==> config.mk <==
export PLATFORM = asap7
export DESIGN_NAME = aes_key_expander
export DESIGN_NICKNAME = d
export VERILOG_FILES = /design/src/rtl/aes_key_expander.sv
export SDC_FILE = /design/constraint.sdc
export NUM_CORES = 2
export LEC_CHECK = 0
export ABC_CLOCK_PERIOD_IN_PS = 565
export BUFFER_PORTS_ARGS = -buffer_cell BUFx4_ASAP7_75t_R
export CAP_MARGIN = 20
export CORE_MARGIN = 2
export CORE_UTILIZATION = 55
export CORNER = BC
export DETAILED_ROUTE_END_ITERATION = 8
export PLACE_DENSITY = 0.74
export RECOVER_POWER = 25
export SYNTH_ARGS = -nofsm -noshare
export SYNTH_HDL_FRONTEND = slang
export SYNTH_SLANG_ARGS = --single-unit
==> constraint.sdc <==
# times in ps, capacitances in fF
create_clock -name aes_clk -period 565 [get_ports aes_clk]
set_input_delay 113 -clock aes_clk [delete_from_list [all_inputs] [get_ports aes_clk]]
set_output_delay 113 -clock aes_clk [all_outputs]
set_load 0.5 [all_outputs]
==> src/rtl/aes_key_expander.sv <==
// AES-128 key schedule responder. Latches a cipher key, expands one round
// key per clock into an 11-entry store and serves registered round-key
// requests from the encryption core as soon as the requested key exists.
//
// state  | meaning
// IDLE   | no key loaded since reset, requests are never served
// EXPAND | computing round keys 1..10, one per clock
// READY  | all 11 round keys present in the store
module aes_key_expander #(
  parameter int NO_ROWS   = 4,
  parameter int NO_COLS   = 4,
  parameter int NO_ROUNDS = 10
) (
  input  logic       aes_clk,
  input  logic       resetn,
  input  logic       key_load_i,
  input  logic [7:0] cipher_key_i [NO_ROWS][NO_COLS],
  input  logic       key_req_i,
  input  logic [3:0] key_sel_i,
  output logic       key_vld_o,
  output logic [7:0] round_key_o [NO_ROWS][NO_COLS],
  output logic       key_sel_err_o,
  output logic       busy_o,
  output logic       key_ready_o
);

  localparam int KW = 8 * NO_ROWS * NO_COLS;
  localparam logic [3:0] LAST_RND = 4'(NO_ROUNDS);

  // AES forward S-box, entry 0 in the most significant byte
  localparam logic [2047:0] SBOX_ROM = {
    128'h637c777bf26b6fc53001672bfed7ab76,
    128'hca82c97dfa5947f0add4a2af9ca472c0,
    128'hb7fd9326363ff7cc34a5e5f171d83115,
    128'h04c723c31896059a071280e2eb27b275,
    128'h09832c1a1b6e5aa0523bd6b329e32f84,
    128'h53d100ed20fcb15b6acbbe394a4c58cf,
    128'hd0efaafb434d338545f9027f503c9fa8,
    128'h51a3408f929d38f5bcb6da2110fff3d2,
    128'hcd0c13ec5f974417c4a77e3d645d1973,
    128'h60814fdc222a908846eeb814de5e0bdb,
    128'he0323a0a4906245cc2d3ac629195e479,
    128'he7c8376d8dd54ea96c56f4ea657aae08,
    128'hba78252e1ca6b4c6e8dd741f4bbd8b8a,
    128'h703eb5664803f60e613557b986c11d9e,
    128'he1f8981169d98e949b1e87e9ce5528df,
    128'h8ca1890dbfe6426841992d0fb054bb16
  };

  typedef enum logic [1:0] {IDLE, EXPAND, READY} state_t;

  state_t     state;
  logic [3:0] round_cnt;
  logic [3:0] next_idx;
  logic       key_loaded;

  logic [KW-1:0] store [NO_ROUNDS+1];
  logic [KW-1:0] key_in;
  logic [KW-1:0] cur_key;
  logic [KW-1:0] next_key;
  logic [KW-1:0] sel_word;
  logic [31:0]   w0, w1, w2, w3;
  logic [31:0]   rot, sub, n0, n1, n2, n3;
  logic [3:0]    sel_idx;
  logic          sel_ok;
  logic          avail;
  logic          serve;

  function automatic logic [7:0] sbox(input logic [7:0] b);
    return SBOX_ROM[2047 - 8 * int'(b) -: 8];
  endfunction

  function automatic logic [7:0] rcon(input logic [3:0] idx);
    case (idx)
      4'd1:    rcon = 8'h01;
      4'd2:    rcon = 8'h02;
      4'd3:    rcon = 8'h04;
      4'd4:    rcon = 8'h08;
      4'd5:    rcon = 8'h10;
      4'd6:    rcon = 8'h20;
      4'd7:    rcon = 8'h40;
      4'd8:    rcon = 8'h80;
      4'd9:    rcon = 8'h1b;
      4'd10:   rcon = 8'h36;
      default: rcon = 8'h00;
    endcase
  endfunction

  // flatten the key matrix: byte n sits at [n%4][n/4], byte 0 is the MSB
  always_comb begin
    key_in = '0;
    for (int c = 0; c < NO_COLS; c++)
      for (int r = 0; r < NO_ROWS; r++)
        key_in[KW-1-8*(c*NO_ROWS+r) -: 8] = cipher_key_i[r][c];
  end

  // one round of the key schedule applied to the newest stored key
  assign next_idx = round_cnt + 4'd1;
  assign cur_key  = store[round_cnt];
  assign {w0, w1, w2, w3} = cur_key;
  assign rot = {w3[23:0], w3[31:24]};
  assign sub = {sbox(rot[31:24]), sbox(rot[23:16]), sbox(rot[15:8]), sbox(rot[7:0])};
  assign n0  = w0 ^ sub ^ {rcon(next_idx), 24'h0};
  assign n1  = w1 ^ n0;
  assign n2  = w2 ^ n1;
  assign n3  = w3 ^ n2;
  assign next_key = {n0, n1, n2, n3};

  // request qualification; a key is servable once the schedule reached it
  assign sel_ok   = (key_sel_i <= LAST_RND);
  assign sel_idx  = sel_ok ? key_sel_i : 4'd0;
  assign sel_word = store[sel_idx];
  assign avail    = key_loaded && (key_sel_i <= round_cnt);
  assign serve    = key_req_i && sel_ok && avail && !key_load_i;

  // sequencing FSM: load restarts from any state, expansion ends on round 10
  always_ff @(posedge aes_clk or negedge resetn) begin
    if (!resetn) begin
      state       <= IDLE;
      round_cnt   <= '0;
      key_loaded  <= 1'b0;
      busy_o      <= 1'b0;
      key_ready_o <= 1'b0;
    end else if (key_load_i) begin
      state       <= EXPAND;
      round_cnt   <= '0;
      key_loaded  <= 1'b1;
      busy_o      <= 1'b1;
      key_ready_o <= 1'b0;
    end else begin
      case (state)
        EXPAND: begin
          round_cnt <= next_idx;
          if (next_idx == LAST_RND) begin
            state       <= READY;
            busy_o      <= 1'b0;
            key_ready_o <= 1'b1;
          end
        end
        IDLE, READY: ;
        default: state <= IDLE;
      endcase
    end
  end

  // round-key store; contents only matter while key_loaded gates access
  always_ff @(posedge aes_clk) begin
    if (key_load_i)
      store[0] <= key_in;
    else if (state == EXPAND)
      store[next_idx] <= next_key;
  end

  // registered response; round_key_o keeps its last served value otherwise
  always_ff @(posedge aes_clk or negedge resetn) begin
    if (!resetn) begin
      key_vld_o     <= 1'b0;
      key_sel_err_o <= 1'b0;
      for (int r = 0; r < NO_ROWS; r++)
        for (int c = 0; c < NO_COLS; c++)
          round_key_o[r][c] <= 8'h00;
    end else begin
      key_vld_o     <= serve;
      key_sel_err_o <= key_req_i && !sel_ok;
      if (serve) begin
        for (int r = 0; r < NO_ROWS; r++)
          for (int c = 0; c < NO_COLS; c++)
            round_key_o[r][c] <= sel_word[KW-1-8*(c*NO_ROWS+r) -: 8];
      end
    end
  end

endmodule

==> flow_summary_export.csv <==
group,metric,value,unit
cts,clock_sinks,1547,
global_routing,use_m3,36.2,%
floorplanning,io_pins,268,
layout,final_area,0.00162,mm²
layout,layout_commonest_cell,"AO21x1",
pwr,power.share.combinational,58.0,%
timing,setup_viol,335,
floorplanning,die_h,57.2,µm
pwr,p_seq_share,28.6,%
setup_path,critical_path.max_fanout,37,
layout,instances_no_fill,13400,
yosys,yosysUniqueCellTypes,54,
yosys,async_reset_ff_share,8.99,%
pwr,worst_ir_drop_vdd,6.75,mV
timing,fin_skew,14.9,ps
cts,cts-root-buf,"BUFx16f",
placed_design,dpl_cell_area,0.00156,mm²
placed_design,place_inst,13200,
placed_design,dp_hpwl,35.0,mm
timing,fin_ws,-32.8,ps
floorplanning,die_area,0.00327,mm²
cts,cts_tree,"done",
cts,cts_buffers,84,
floorplanning,die_x,57.2,µm
global_routing,m2_usage,38.8,%
layout,layout_common_cells,"AO21x1, DFFHQNx1, NAND2x1, OA21x2, OA211x2",
setup_path,cp_data_required_time,638,ps
setup_path,cp-start-kind,"register",
routing,drc,0,
timing,worstMarginPinSlew,451,ps
run,maxCapViolCount,1,
yosys,synth_ff_type,"DFFHQNx1",
setup_path,crit_arrival,671,ps
routing,vias_per_cell,10.1,
timing,tns,-3466,ps
yosys,synth_seq_cells,1547,
global_routing,grt_pass1_wl,74.1,mm
timing,hold_viol,0,
floorplanning,initial_utilization,55.3,%
layout,diodes,0,
timing,slew_viol_final,160,
run_status,status,"complete, but fails checks",
yosys,synthCells,13100,
pwr,total_power,30.1,mW
routing,routedWlPerCell,4.00,µm
global_routing,use_m4,8.46,%
timing,fmax,1.67,GHz
pwr,p_per_area,18600,mW/mm²
global_routing,top_usage_layer,"M2",
pwr,pwr-share-clk,13.5,%
global_routing,grt_pass1_vias,114000,
layout,postLayoutCoreUtil,57.5,%
routing,routed_wl,53.5,mm
pwr,leakage,1020,nW
routing,drtIter0Drc,4502,
pwr,power.share.switching,41.3,%
pwr,p_switching,12.4,mW
pwr,p_int,17.6,mW
worst_hold_path,whs_path_depth,1,
routing,drt_pass1_iterations,5,
timing,worst_hold_slack,38.6,ps
layout,syn_to_final_growth,3.84,%
timing,timing.final.crit_share,106,%
yosys,syn_avg_cell_area,0.119,µm²
layout,fin_nets,12800,
placed_design,gp_congestion,0.686,
cts,cts_buffer_depth,3,
worst_hold_path,hp-class,"reg -> reg",
cts,clk_latency,92,ps
yosys,synth_area,0.00156,mm²
yosys,ys_seq_area_share,29.8,%
cts,clk_pin_slew,17,ps
floorplanning,fp-row-count,196,
setup_path,worst_r2r_path_depth,16,
layout,nFillCells,14000,
cts,ctsHoldBuffers,0,
global_routing,grt_max_degree,202,
floorplanning,coreArea,0.00281,mm²
global_routing,overflow,0,
run_status,violations,"max-capacitance violations, max-slew violations, negative setup slack",
global_routing,grt_usage,18.4,%
routing,vias,135000,
cts,cts-htree-levels,3,
timing,max_slew_margin,-41.0,%
placed_design,post-place-ws,-2.09,ps
setup_path,critical_path_class,"reg -> reg",
timing,min_period,598,ps
placed_design,io_buffers,267,
setup_path,cp-end-kind,"register",
yosys,ys_warn_count,1,
layout,drive_above_1_share,30.8,%
routing,drtAntennaViolNets,0,
==> registers in the layout, summed over array words and instances, names as in the netlist <==
name and flops:
key_sel_err_o 1, store 1408, round_key_o 128, key_loaded 1
key_ready_o 1, round_cnt 4, state 2, key_vld_o 1
busy_o 1
==> worst paths after layout <==
kind | from | end | slack [ps]
worst max-delay path | round_cnt[1]$_DFFE_PN0P_ | store[1][4]$_DFFE_PP_ | -33
worst min-delay path | key_loaded$_DFFE_PN0P_ | key_loaded$_DFFE_PN0P_ | 39
worst max register to register | round_cnt[1]$_DFFE_PN0P_ | store[1][4]$_DFFE_PP_ | -33
worst min register to register | key_loaded$_DFFE_PN0P_ | key_loaded$_DFFE_PN0P_ | 39
max in group asynchronous | resetn | round_key_o[80]$_DFFE_PN0P_ | 356
min in group asynchronous | resetn | round_key_o[64]$_DFFE_PN0P_ | 49
==> layer usage <==
metal | share of wire, % | wire length [µm]
M5 | 6.5 | 3450
M7 | 0.062 | 33
M2 | 28 | 14800
M6 | 0.099 | 53
M3 | 46 | 24600
M4 | 20 | 10600
==> cell families after synthesis <==
group | Yosys count | synth area share, %
compound gates | 4963 | 35.6
xor+xnor | 156 | 1.61
simple gates | 4173 | 23.9
flops | 1547 | 29.8
fa+ha+maj | 7 | 0.0590
other cells | 1 | 0.00281
buf+inv | 2213 | 9.05
==> worst max-delay path, stage by stage, from the launching register on <==
cell and delay [ps]:
DFFASRHQNx1 47, BUFx6f 24, BUFx6f 21, OA211x2 63, OA21x2 22, OR3x2 41, AND2x2 34, OA211x2 29
OR4x1 26, OA211x2 27, AO32x1 26, XOR2x2 30, XOR2x2 33, XNOR2x2 40, NAND2x1 15, BUFx3 26
AO31x2 19
==> cells in the mapped netlist (all sizes together) (19+ instances only) <==
cell / number / share of area (%)
DFFASRHQN: 139 / 3.4
NAND2: 1347 / 7.6
AOI211: 24 / 0.27
AO221: 502 / 4.7
OAI21: 119 / 0.89
NAND3: 19 / 0.20
NOR2: 884 / 5.0
XNOR2: 111 / 1.2
NOR3: 20 / 0.21
AND4: 75 / 0.49
OA31: 27 / 0.38
OR5: 27 / 0.20
OA21: 914 / 6.0
OA211: 882 / 6.6
AOI22: 24 / 0.22
XOR2: 45 / 0.46
AOI21: 294 / 2.2
BUF: 1418 / 6.8
OAI22: 142 / 1.3
AOI221: 31 / 0.41
DFFHQN: 1408 / 26
OR2: 165 / 0.93
AO22: 63 / 0.53
AND2: 622 / 3.5
AO21: 1631 / 9.2
OR3: 372 / 2.1
INV: 795 / 2.2
OR4: 63 / 0.41
AO31: 39 / 0.58
AO32: 192 / 1.4
AND3: 565 / 3.2
==> layout make-up <==
type,instances,area [µm²],area share [%]
clock buffers,129,45.2,2.80
clock inverters,26,4.34,0.269
inverters,795,34.9,2.16
multi-input cells,9300,956,59.1
flip-flops and latches,1547,463,28.7
well taps,590,17.2,1.06
tie cells,139,6.08,0.376
repair buffers,840,89.5,5.54
==> power groups by stage <==
stage / Sequential, mW / Combinational [mW] / Clock, mW
2_1_floorplan: 8.52 / 14.0 / 0
5_1_grt: 8.66 / 17.8 / 4.14
3_5_place_dp: 8.69 / 16.9 / 0
3_3_place_gp: 8.67 / 16.8 / 0
4_1_cts: 8.56 / 17.0 / 4.02
6_report: 8.58 / 17.4 / 4.05
==> what timing repair did <==
item / 4_1_cts / 5_1_grt
hold endpoints to repair: 0 / 0
resized for setup: 0 / 28
endpoints found under the setup margin: 0 / 137
setup buffers: 0 / 8
(Power assumes the default switching activity.)
